[src/rtl/mem_bus_pkg.sv]
// Shared command/state encodings for the memory/IO bus controller.
package mem_bus_pkg;

  typedef enum logic [1:0] {
    MCMD_NONE  = 2'b00,
    MCMD_READ  = 2'b01,
    MCMD_WRITE = 2'b10,
    MCMD_RSVD  = 2'b11
  } mcmd_e;

  typedef enum logic [1:0] {
    S_IDLE    = 2'b00,
    S_RD_WAIT = 2'b01,
    S_WR      = 2'b10,
    S_DONE    = 2'b11
  } state_e;

  localparam int RAM_LAT_MAX = 4;

  // Transaction either faults (reserved cmd) or targets an address outside the two IO registers.
  function automatic logic is_bad(input mcmd_e cmd, input logic io, input logic hit_led,
                                  input logic hit_sw);
    return (cmd == MCMD_RSVD) || (io && !hit_led && !hit_sw);
  endfunction

endpackage

[src/rtl/mem_bus_ctrl_sync2.sv]
// Two-flop synchroniser for asynchronous multi-bit inputs (static switch levels).
module sync2 #(
  parameter int W = 16
) (
  input  logic         clk,
  input  logic         rst_n,
  input  logic [W-1:0] d,
  output logic [W-1:0] q
);

  logic [W-1:0] meta;

  always_ff @(posedge clk or negedge rst_n) begin
    if (!rst_n) begin
      meta <= '0;
      q    <= '0;
    end else begin
      meta <= d;
      q    <= meta;
    end
  end

endmodule

[src/rtl/mem_bus_ctrl.sv]
// Handshaked memory/IO bus controller: cpu port to RAM plus LED/switch registers.
module mem_bus_ctrl
  import mem_bus_pkg::*;
#(
  parameter int            AW       = 9,
  parameter int            DW       = 16,
  parameter int            RAM_LAT  = 1,
  parameter logic [AW-1:0] LED_ADDR = 9'h100,
  parameter logic [AW-1:0] SW_ADDR  = 9'h140
) (
  input  logic          clk,
  input  logic          reset,
  input  logic [1:0]    mem_cmd,
  input  logic [AW-1:0] mem_addr,
  input  logic [DW-1:0] write_data,
  output logic [DW-1:0] read_data,
  output logic          mem_ready,
  output logic          err,
  output logic [AW-1:0] ram_addr,
  output logic          ram_write,
  output logic [DW-1:0] ram_din,
  input  logic [DW-1:0] ram_dout,
  input  logic [DW-1:0] sw_in,
  output logic [DW-1:0] led_out
);

  localparam int CW = $clog2(RAM_LAT + 1);

  mcmd_e         cmd_in;
  state_e        state, state_nxt;
  logic [AW-1:0] req_addr;
  logic [DW-1:0] req_data;
  mcmd_e         req_cmd;
  logic [CW-1:0] cnt;
  logic [DW-1:0] sw_sync;
  logic          accept, io_sel, hit_led, hit_sw, bad, rd_last;

  assign cmd_in  = mcmd_e'(mem_cmd);
  assign accept  = (state == S_IDLE) && (cmd_in != MCMD_NONE);
  assign io_sel  = mem_addr[AW-1];
  assign hit_led = (mem_addr == LED_ADDR);
  assign hit_sw  = (mem_addr == SW_ADDR);
  assign bad     = is_bad(cmd_in, io_sel, hit_led, hit_sw);
  assign rd_last = (cnt == CW'(RAM_LAT - 1));

  sync2 #(.W(DW)) u_sw_sync (
    .clk  (clk),
    .rst_n(reset),
    .d    (sw_in),
    .q    (sw_sync)
  );

  always_ff @(posedge clk or negedge reset) begin
    if (!reset) state <= S_IDLE;
    else        state <= state_nxt;
  end

  always_comb begin
    state_nxt = state;
    unique case (state)
      S_IDLE: begin
        if (accept) begin
          if (bad || io_sel)           state_nxt = S_DONE;
          else if (cmd_in == MCMD_READ) state_nxt = S_RD_WAIT;
          else                         state_nxt = S_WR;
        end
      end
      S_RD_WAIT: if (rd_last) state_nxt = S_DONE;
      S_WR:      state_nxt = S_DONE;
      S_DONE:    state_nxt = S_IDLE;
      default:   state_nxt = S_IDLE;
    endcase
  end

  // Handshake outputs decode straight from state so reset kills them asynchronously.
  always_comb begin
    mem_ready = 1'b0;
    ram_write = 1'b0;
    unique case (state)
      S_WR:    ram_write = (req_cmd == MCMD_WRITE);
      S_DONE:  mem_ready = 1'b1;
      default: ;
    endcase
  end

  // IO accesses and errors resolve on the accept edge; RAM reads capture on the last wait cycle.
  always_ff @(posedge clk or negedge reset) begin
    if (!reset) begin
      req_addr  <= '0;
      req_data  <= '0;
      req_cmd   <= MCMD_NONE;
      cnt       <= '0;
      read_data <= '0;
      led_out   <= '0;
      err       <= 1'b0;
    end else begin
      if (accept) begin
        req_addr <= mem_addr;
        req_data <= write_data;
        req_cmd  <= cmd_in;
        cnt      <= '0;
        if (bad) begin
          err <= 1'b1;
        end else if (io_sel) begin
          if (cmd_in == MCMD_READ) read_data <= hit_led ? led_out : sw_sync;
          else if (hit_led)        led_out   <= write_data;
        end
      end
      if (state == S_RD_WAIT) begin
        cnt <= cnt + CW'(1);
        if (rd_last) read_data <= ram_dout;
      end
    end
  end

  assign ram_addr = req_addr;
  assign ram_din  = req_data;

endmodule

[config.mk]
export PLATFORM = ihp-sg13g2
export DESIGN_NAME = mem_bus_ctrl
export DESIGN_NICKNAME = d
export VERILOG_FILES = /design/src/rtl/mem_bus_pkg.sv /design/src/rtl/mem_bus_ctrl_sync2.sv /design/src/rtl/mem_bus_ctrl.sv
export SDC_FILE = /design/constraint.sdc
export NUM_CORES = 1
export LEC_CHECK = 0
export BUFFER_PORTS_ARGS = -buffer_cell sg13g2_buf_2
export CORE_MARGIN = 22
export CORE_UTILIZATION = 51
export CTS_CLUSTER_DIAMETER = 50
export DETAILED_ROUTE_END_ITERATION = 6
export PLACE_DENSITY_LB_ADDON = 0.2
export SYNTH_ARGS = -nofsm -noshare
export SYNTH_HDL_FRONTEND = slang
export SYNTH_SLANG_ARGS = --single-unit
[constraint.sdc]
create_clock -name clk -period 1.75 [get_ports clk]
set_input_delay 0.0875 -clock clk [delete_from_list [all_inputs] [get_ports clk]]
set_output_delay 0.0875 -clock clk [all_outputs]
set_load 0.03 [all_outputs]
* Word-level counts from Yosys, hierarchy flattened
Cells that the tools add are included.
Storage, ports and cells: flip-flop bits (word level) 95, output and inout bits 60, word-level logic and storage cells 52
Cells by class: add/subtract/negate cells 1, equal/unequal tests 10, mux-type cells 16, bitwise gates (word level) 2, reductions and logical operators 13
Operator list (count):
- $mux 16 | 7
- $eq 9x9->1 const B | 2
- $eq 2x2->1 const B | 4
- $mux 2 | 4
- $pmux 2 s4 | 1
- $reduce_and 5->1 | 1
- $eq 2x1->1 const B | 2
- $mux 1 | 4
- $ne 2x2->1 const B | 2
- $reduce_and 2->1 | 2
- $reduce_bool 2->1 | 2
- $logic_and 1x1->1 | 3
- $logic_not 1->1 | 2
- $logic_not 2->1 | 1
- $logic_or 1x1->1 | 2
- $not 1->1 | 2
- $add 1x1->1 const B | 1

* Depth between registers and ports, before layout
Gate-level depths: netlist of the first run.
depth after elaboration 9, depth in mapped cells 7, gate-level depth less buffers 4

* By module
A second synthesis of the first run with hierarchy kept.
Unflattened totals: cell total of the unflattened synthesis 289, area total of the unflattened synthesis 6742.2 um^2
Modules (own cells, without submodules):
- mem_bus_ctrl | instances 1, cells each 257, area an instance 5174.6 um^2
- sync2 | instances 1, cells each 32, area an instance 1567.6 um^2

* Least setup slack after synthesis of the first run
No wires, ideal clock.
kind input port to flip-flop, from input mem_addr[7], to register led_out[11], library setup time 0.123 ns, arrival 1.123 ns, slack 0.505 ns, cell stages on the path 5, cell sequence or4_1 -> or2_2 -> nor4_2 -> buf_8 -> mux2_1
On the way: word-level cells in the longest chain between the ends 7
Ends and longest elaborated chain:
- start: declaration | RTL line mem_bus_ctrl.sv:14 | input logic [AW-1:0] mem_addr,
- $eq 9x9->1 | RTL line mem_bus_ctrl.sv:41 | assign hit_led = (mem_addr == LED_ADDR);
- $logic_not 1->1 | RTL line mem_bus_pkg.sv:23 | return (cmd == MCMD_RSVD) || (io && !hit_led && !hit_sw);
- $logic_and 1x1->1 (2 in a row) | RTL line mem_bus_pkg.sv:23
- $logic_or 1x1->1 | RTL line mem_bus_pkg.sv:23
- $not 1->1 (no source line)
- $reduce_and 5->1 (no source line) (*)
- end signal: assignment | RTL line mem_bus_ctrl.sv:106 | else if (hit_led) led_out <= write_data;
- end: declaration | RTL line mem_bus_ctrl.sv:24 | output logic [DW-1:0] led_out
Every way passes the cells marked *; elsewhere a longest branch is shown, timed or not. A chain may end at the register's enable or synchronous reset.

* Worst setup path after layout of the first run
from input mem_addr[7], to register led_out[0]
The elaborated chain is that of the path after synthesis.

==> run summary, run 1 <==
status = finished with violations
Internal = 5080 uW
first-pass GRT wire length = 21.2 mm
initial antenna violation count = 0
multi-input logic area = 1620 um2
crit path max fanout = 8
P&R area growth vs syn = 40.2%
clock slew at the register clock pins of the worst setup and hold paths = 30 ps
Rel. slew slack = 88.3%
Cells after Synth = 252
vias = 2,755
Clock power frac = 17.5%
Skew-Pair Late Insertion Delay = 330 ps
syn nets = 313
Final Hold Vio Count = 0
tap cells = 0
worst hold-check path type = in2reg
Die W = 157 um
fin. max-slew vios = 0
worst reg2reg path endpoint = read_data[7]
Post-synth top flop = dfrbpq_1
Final GP Congestion = 0.534
WP buf/inv = 3
Congestion Overflow GR = 0
die height = 157 um
Data arrival, critical path = 1730 ps
setup TNS = 0 ps
Detailed Routing Iterations Pass 1 = 4
CP required = 1970 ps
Max-cap violations = 0
Psw = 1650 uW
# diodes = 0
min cycle time layout = 1510 ps
# fillers = 500
register area = 4650 um2
Num CTS Buffers = 17
# port buffers = 120
clock sink count = 95
CORE AREA = 12,300 um2
Yosys Warn Count = 1
#FFs+latches synth = 95
Bufs on Longest Clock Path = 2
WL final = 14.2 mm
Crit path max-delay family = buffers and inverters
Vias/cell = 5.85
Site Rows = 29
drt wl/cell = 30.1 um
Top Ports = 121
vias in the first global route = 2,941
RSZ-0062 raised after global routing = false
Root Buffer = buf_4
CTS Hold Bufs = 59
CP startpoint kind = input port
setup bufs post-CTS = 0
logic gate share of total power = 25.2%
pwr dens = 739 nW/um2
Flop pwr share = 57.3%
post-synthesis sequential area ratio = 71.6%
total power = 6730 uW
Setup Crit Path Kind = in2reg
Detail Placement HPWL = 10.5 mm
Clock Skew = 2.49 ps
critical-path cell list = dlygate4sd3_1 > buf_2 > or4_1 > or2_2 > nor4_2 > buf_1 > mux2_2
Worst-Margin Slew = 294 ps
critical path's slowest cell = dlygate4sd3_1
final period utilization = 86.3%
Mapped Area = 6500 um2
Critical Path Sink Type = flip-flop
CTS tree = done
die area = 24,600 um2
Syn Area/Cell = 25.8 um2
switch share = 24.5%
register-to-register setup slack = 360 ps
worst r2r src = state[0]
ANT nets after route = 0
worst vdd ir = 6.52 mV
max-fanout violation count = 1
layout cell share with drive strength beyond 1 = 31.6%
max incr delay on CP = 360 ps
Starting Density = 52.8%
number of H-tree levels = 4
Max Fclk = 0.662 GHz
largest net degree at the start of global routing = 17
post-CTS sizing = 0
net count reported at finish = 533
Yosys cell types = 26
violated checks = max-fanout violations
Hold EP = read_data[10]
fin area = 9110 um2
# DRC = 0
reg2reg path depth = 5
1st-iter DRT viols = 187
Hold Slack = 26.4 ps
hold_sp = ram_dout[10]
placed inst area = 7750 um2
Hold Crit Depth = 4
cell leakage power = 0.281 uW
Setup-failing EPs final = 0
GRT Util Overall = 8.02%
## layer usage
layer	vias to the layer above	GRT usage [%]	wire, um
Metal5	-	0	30
Metal4	4	0	413
Metal3	78	11.6	5910
Metal2	1257	21.7	7810
Metal1	1416	-	-
## power groups by stage
stage	clock (uW)	combinational, uW	sequential (uW)
2_1_floorplan	0	565	4270
3_3_place_gp	0	1580	3860
3_5_place_dp	0	1620	3860
4_1_cts	1210	1700	3840
5_1_grt	1270	1820	3890
6_report	1180	1690	3850
## cells in the mapped netlist (4+ instances only)
cell	count	share of area [%]
a221oi_1	14	3.1
a22oi_1	18	3.0
buf_1	10	1.1
dfrbpq_1	95	72
inv_1	21	1.8
mux2_1	34	9.5
mux2_2	7	2.2
nand2_1	4	0.45
nor2_1	19	2.1
o21ai_1	7	0.98
or2_1	4	0.56
## worst min-delay path: cells and delay by family
| family | cells | cell delay (ps) |
|---|---|---|
| AND/OR/NAND/NOR | 1 | 40 |
| buffers and inverters | 1 | 60 |
| AO/OA/AOI/OAI | 2 | 140 |
## worst max-delay path by stage
stage | from | to | slack (ps) | cells after the start
after floorplan | mem_addr[7] | led_out[11] | 500 | 5
after global placement | mem_addr[7] | led_out[14] | 320 | 6
after detailed placement | mem_addr[7] | led_out[13] | 280 | 6
after CTS | mem_addr[7] | led_out[0] | 250 | 7
after global routing | mem_addr[7] | led_out[0] | 190 | 7
final | mem_addr[7] | led_out[0] | 240 | 7
## logic make-up (layout without fill, tap and decap cells)
kind of cell	count (synthesis)	in the layout	share of synthesized area [%]
flops	95	95	71.6
compound gates	43	43	7.78
mux	41	41	11.6
buf+inv	33	252	3.38
simple gates	40	40	5.56
## registers in the layout (all words and copies together), names as in the netlist, 2 cells and up
signal          flops
led_out            16
ram_addr            9
ram_din            16
read_data          16
req_cmd             2
state               2
u_sw_sync.meta     16
u_sw_sync.q        16
## placed cells by master (no fill, tap or decap), types with 14 or more instances in the layout
cell type,instances
buf_1,32
buf_8,17
mux2_1,34
inv_1,22
nor2_1,19
dlygate4sd3_1,59
dfrbpq_1,95
a221oi_1,14
a22oi_1,18
buf_2,121
## cell type report
class | instances | area share (%)
Sequential cell | 95 | 51.1
Timing Repair Buffer | 213 | 25.4
Multi-Input combinational cell | 124 | 17.8
Clock buffer | 17 | 4.30
Inverter | 21 | 1.26
Clock inverter | 1 | 0.0598
## stage by stage
stage / std cells / setup slack [ps] / utilization, %
floorplan: 252 / 505 / -
global placement: 394 / 319 / 62.9
detailed placement: 394 / 283 / 62.9
CTS: 471 / 249 / 74.0
global route: 471 / 193 / 74.0
finish: 471 / 240 / 74.0
Power figures use the tool's default switching activity.
==> run 2: changes to the inputs <==
--- a/config.mk
+++ b/config.mk
@@ -11,6 +11,7 @@
 export CTS_CLUSTER_DIAMETER = 50
 export DETAILED_ROUTE_END_ITERATION = 6
 export PLACE_DENSITY_LB_ADDON = 0.2
+export REMOVE_ABC_BUFFERS = 1
 export SYNTH_ARGS = -nofsm -noshare
 export SYNTH_HDL_FRONTEND = slang
 export SYNTH_SLANG_ARGS = --single-unit
==> run 2 against run 1 <==
Compared with the run above:
- the run still ends with max-fanout violations unresolved
- utilization is 0.19 points lower
- clock skew is 0.96 ps higher
- wire length is 1.9% higher
- cell area is 0.26% lower
- first-iteration DRC count is 43% lower
- setup slack better by 16 ps
- flip-flop and latch count stayed put
- combinational power hardly changed
- maximum frequency is 1.1% higher
- critical endpoint unchanged
- highest routed layer is now Metal4
==> run summary, run 2 (same netlist as run 1, synthesis figures left out) <==
status = finished with violations
violated checks = max-fanout violations
Internal = 5090 uW
RSZ-0062 raised after global routing = false
Site Rows = 29
Data arrival, critical path = 1710 ps
Top Ports = 121
tap cells = 0
min cycle time layout = 1490 ps
Congestion Overflow GR = 0
Max-cap violations = 0
worst vdd ir = 14.6 mV
setup TNS = 0 ps
register-to-register setup slack = 410 ps
Setup-failing EPs final = 0
Bufs on Longest Clock Path = 2
# diodes = 0
Clock power frac = 17.7%
die height = 157 um
clock sink count = 95
GRT Util Overall = 8.32%
number of H-tree levels = 4
Hold Slack = 37.9 ps
Starting Density = 52.8%
WL final = 14.4 mm
setup bufs post-CTS = 0
fin area = 9080 um2
worst r2r src = state[0]
Max Fclk = 0.670 GHz
Detail Placement HPWL = 10.9 mm
Flop pwr share = 57.1%
1st-iter DRT viols = 107
fin. max-slew vios = 0
layout cell share with drive strength beyond 1 = 31.8%
first-pass GRT wire length = 21.9 mm
commonest non-fill, non-tap cells in the layout = buf_2 (121), dfrbpq_1 (95), dlygate4sd3_1 (59)
Detailed Routing Iterations Pass 1 = 4
Metal3 Usage GRT = 12.2%
pwr dens = 742 nW/um2
Setup Crit Path Kind = in2reg
largest net degree at the start of global routing = 17
# fillers = 518
Vias/cell = 5.71
most common cell after layout, fill and taps aside = buf_2
CORE AREA = 12,300 um2
vias = 2,677
DRT Metal2 WL = 8.20 mm
hold_sp = mem_addr[6]
CP required = 1970 ps
CP startpoint kind = input port
total power = 6740 uW
Final Hold Vio Count = 0
Die W = 157 um
placed insts = 392
Critical Path Sink Type = flip-flop
crit path max fanout = 8
# port buffers = 120
switch share = 24.6%
CTS Hold Bufs = 59
initial antenna violation count = 0
Metal4 Wirelength = 172 um
WL Metal3 = 6.06 mm
post-CTS sizing = 0
clock slew at the register clock pins of the worst setup and hold paths = 30 ps
Metal4 usage = 0%
Num CTS Buffers = 17
multi-input logic area = 1620 um2
final period utilization = 85.4%
Worst-Margin Slew = 282 ps
Root Buffer = buf_4
Critical Path Start = mem_addr[7]
net count reported at finish = 531
CTS tree = done
worst hold-check path type = in2reg
Skew-Pair Late Insertion Delay = 340 ps
Final GP Congestion = 0.574
register area = 4650 um2
gr busiest metal = Metal2
# DRC = 0
Metal2 Use GR = 22.4%
ANT nets after route = 0
Psw = 1660 uW
die area = 24,600 um2
fin cells = 469
P&R area growth vs syn = 39.8%
cell leakage power = 0.279 uW
placed inst area = 7720 um2
logic gate share of total power = 25.3%
vias in the first global route = 2,965
Rel. slew slack = 88.8%
Clock Skew = 3.46 ps
max-fanout violation count = 1
drt wl/cell = 30.8 um
run 2: path summary, 6_finish.rpt:
check / endpoint / depth (start not counted)
worst max-delay path: led_out[0] / 7
worst min-delay path: ram_addr[6] / 2
worst max register to register: led_out[0] / 4
worst min register to register: u_sw_sync.q[0] / 0
max in group asynchronous: req_cmd[1] / 4
min in group asynchronous: u_sw_sync.meta[12] / 2
run 2: worst max-delay path: stages:
cell	delay, ps
dlygate4sd3_1	370
buf_2	80
or4_1	220
or2_2	160
nor4_2	270
buf_1	290
mux2_2	230
run 2: per-stage QoR:
stage	setup WS, ps	utilization (%)
finish	256	73.8
global route	183	73.8
CTS	301	73.8
detailed placement	334	62.7
global placement	322	62.7
floorplan	93.1	-
run 2: power by group through the flow:
stage / combinational [uW] / sequential (uW) / clock [uW]
2_1_floorplan: 558 / 4270 / 0
3_3_place_gp: 1610 / 3850 / 0
3_5_place_dp: 1630 / 3880 / 0
4_1_cts: 1720 / 3850 / 1210
5_1_grt: 1850 / 3890 / 1280
6_report: 1700 / 3850 / 1190
run 2: final cells by class:
| class | count | share of cell area, % |
|---|---|---|
| sequential | 95 | 51.2 |
| timing repair buffer | 211 | 25.2 |
| multi-input combinational | 124 | 17.9 |
| clock buffer | 17 | 4.31 |
| inverter | 21 | 1.26 |
| clock inverter | 1 | 0.0599 |
run 2: per-layer routing:
| metal | part of all wire, % | vias to the layer above |
|---|---|---|
| Metal5 | 0 | - |
| Metal4 | 1.2 | 0 |
| Metal3 | 42 | 31 |
| Metal2 | 57 | 1243 |
| Metal1 | - | 1403 |
==> run 3: changes to the inputs <==
--- a/config.mk
+++ b/config.mk
@@ -14,4 +14,5 @@
 export REMOVE_ABC_BUFFERS = 1
 export SYNTH_ARGS = -nofsm -noshare
 export SYNTH_HDL_FRONTEND = slang
+export SYNTH_HIERARCHICAL = 1
 export SYNTH_SLANG_ARGS = --single-unit
==> run 3 against run 2 <==
Compared with the run above:
- the run still ends with max-fanout violations unresolved
- flip-flop and latch count is the same
- utilization decreased by 3.9 points
- critical endpoint is now read_data[13]
- critical path depth stayed put
- hold slack lost 8.7 ps
- sequential share of layout area hardly changed
- register-to-register slack worse by 50 ps
- clock skew grew 1.7 ps
- cell count grew 5.1%
- synthesized cell count grew 15%
==> run summary, run 3 <==
Starting Density = 51.8%
#FFs+latches synth = 95
max-fanout violation count = 1
drt wl/cell = 28.8 um
violated checks = max-fanout violations
Cells after Synth = 289
Root Buffer = buf_4
Vias/cell = 5.66
Max-cap violations = 0
# diodes = 0
clock slew at the register clock pins of the worst setup and hold paths = 30 ps
Final GP Congestion = 0.564
initial antenna violation count = 0
Detail Placement HPWL = 11.0 mm
Post-Place Setup Slack = 377 ps
1st-iter DRT viols = 165
pwr dens = 739 nW/um2
Congestion Overflow GR = 0
worst hold-check path type = in2reg
worst vdd ir = 8.47 mV
die area = 25,300 um2
ANT nets after route = 0
Die W = 159 um
vias = 2,791
multi-input logic area = 1910 um2
first-pass GRT wire length = 21.7 mm
RSZ-0062 raised after global routing = false
final worst slack = 359 ps
# DRC = 0
largest net degree at the start of global routing = 17
Setup-failing EPs final = 0
Synth area leader = dfrbpq_1
Synth area leaders = dfrbpq_1 (69%), mux2_1 (11%), o21ai_1 (7.1%)
commonest non-fill, non-tap cells in the layout = buf_2 (124), dfrbpq_1 (95), o21ai_1 (53)
Worst-Margin Slew = 365 ps
Yosys cell types = 23
register area = 4650 um2
switch share = 25.2%
Syn Area/Cell = 23.3 um2
Clock power frac = 17.6%
CP startpoint kind = flip-flop
logic gate share of total power = 25.9%
Skew-Pair Late Insertion Delay = 340 ps
most common cell after layout, fill and taps aside = buf_2
Core Util, Final = 69.8%
cell leakage power = 0.326 uW
Internal = 5020 uW
total power = 6710 uW
Mapped Area = 6740 um2
post-synthesis sequential area ratio = 69.0%
fin area = 9080 um2
tap cells = 0
# port buffers = 120
Data arrival, critical path = 1600 ps
final period utilization = 79.5%
Yosys Warn Count = 4
GRT Util Overall = 7.74%
Psw = 1690 uW
clock sink count = 95
Max Fclk = 0.719 GHz
Num CTS Buffers = 17
Critical Path Sink Type = flip-flop
Clock Skew = 5.17 ps
crit path max fanout = 8
Site Rows = 30
top cells by count, synth = dfrbpq_1 (95), o21ai_1 (53), mux2_1 (41)
fin. max-slew vios = 0
# fillers = 550
Setup Crit Path Kind = reg2reg
most frequent cell after synthesis = dfrbpq_1
post-CTS sizing = 0
Rel. slew slack = 85.4%
net count reported at finish = 555
CP required = 1960 ps
CTS Hold Bufs = 43
Top Ports = 121
Post-synth top flop = dfrbpq_1
CORE AREA = 13,000 um2
P&R area growth vs syn = 34.7%
Final Hold Vio Count = 0
CTS tree = done
setup bufs post-CTS = 0
Flop pwr share = 56.4%
WL final = 14.2 mm
share of the synthesized area in the top cell type = 69.0%
min cycle time layout = 1390 ps
die height = 159 um
placed inst area = 7990 um2
vias in the first global route = 3,010
Detailed Routing Iterations Pass 1 = 4
layout cell share with drive strength beyond 1 = 29.4%
status = finished with violations
Bufs on Longest Clock Path = 2
number of H-tree levels = 4
## run 3: changes by cell type in the layout (fill, tap and decap cells not counted), sizes merged, moves of 9 or more
cell / previous run / this run
a221oi: 14 / 0
inv: 22 / 6
dlygate4sd3: 59 / 43
nand3: 2 / 16
a22oi: 18 / 3
buf: 169 / 178
o21ai: 7 / 53
nand2: 4 / 22
## run 3: final timing paths
path                                    startpoint            endpoint  slack [ps]  cells past startpoint
min in group asynchronous                    reset  u_sw_sync/meta[11]         330                      2
max in group asynchronous                    reset      u_sw_sync/q[8]         880                      5
worst min-delay path                   ram_dout[3]        read_data[3]          30                      5
worst min register to register  u_sw_sync/meta[10]     u_sw_sync/q[10]         190                      0
worst max register to register            state[0]       read_data[13]         360                      7
worst max-delay path                      state[0]       read_data[13]         360                      7
## run 3: metal layers
| metal | vias to the layer above | track usage (%) | routed length, um |
|---|---|---|---|
| Metal1 | 1490 | - | - |
| Metal2 | 1255 | 19.8 | 7830 |
| Metal3 | 46 | 12.1 | 6170 |
| Metal4 | 0 | 0 | 202 |
| Metal5 | - | 0 | 0 |
## run 3: cell type report
class,count,area share [%]
clock inverter,1,0.0599
timing repair buffer,204,23.1
multi-input combinational,171,21.0
clock buffer,17,4.31
inverter,5,0.300
sequential,95,51.2
## run 3: critical path, cell delays in order, from the launching register on
cell	delay, ps
dfrbpq_1	190
buf_1	160
buf_1	190
nand2_1	140
o21ai_1	200
buf_1	240
nor2_1	80
o21ai_1	80
## run 3: power groups by stage
stage / registers, uW / clock network (uW) / logic, uW
after floorplan: 4210 / 0 / 616
after global placement: 3810 / 0 / 1670
after detailed placement: 3820 / 0 / 1700
after CTS: 3790 / 1210 / 1760
after global routing: 3830 / 1270 / 1890
final: 3790 / 1180 / 1740
## run 3: metrics by stage
step	TNS, ps	std cells	hold WS (ps)
6_report	0	493	29.1
2_1_floorplan	-652	271	120
3_5_place_dp	0	432	179
3_3_place_gp	0	432	179
5_1_grt	0	493	17.1
4_1_cts	0	493	18.8
## run 3: cell families after synthesis
family          count (synthesis)  share of synthesized area, %
simple gates                   71                          9.18
buf+inv                        23                          2.64
compound gates                 59                          8.13
mux                            41                          11.0
flops                          95                          69.0
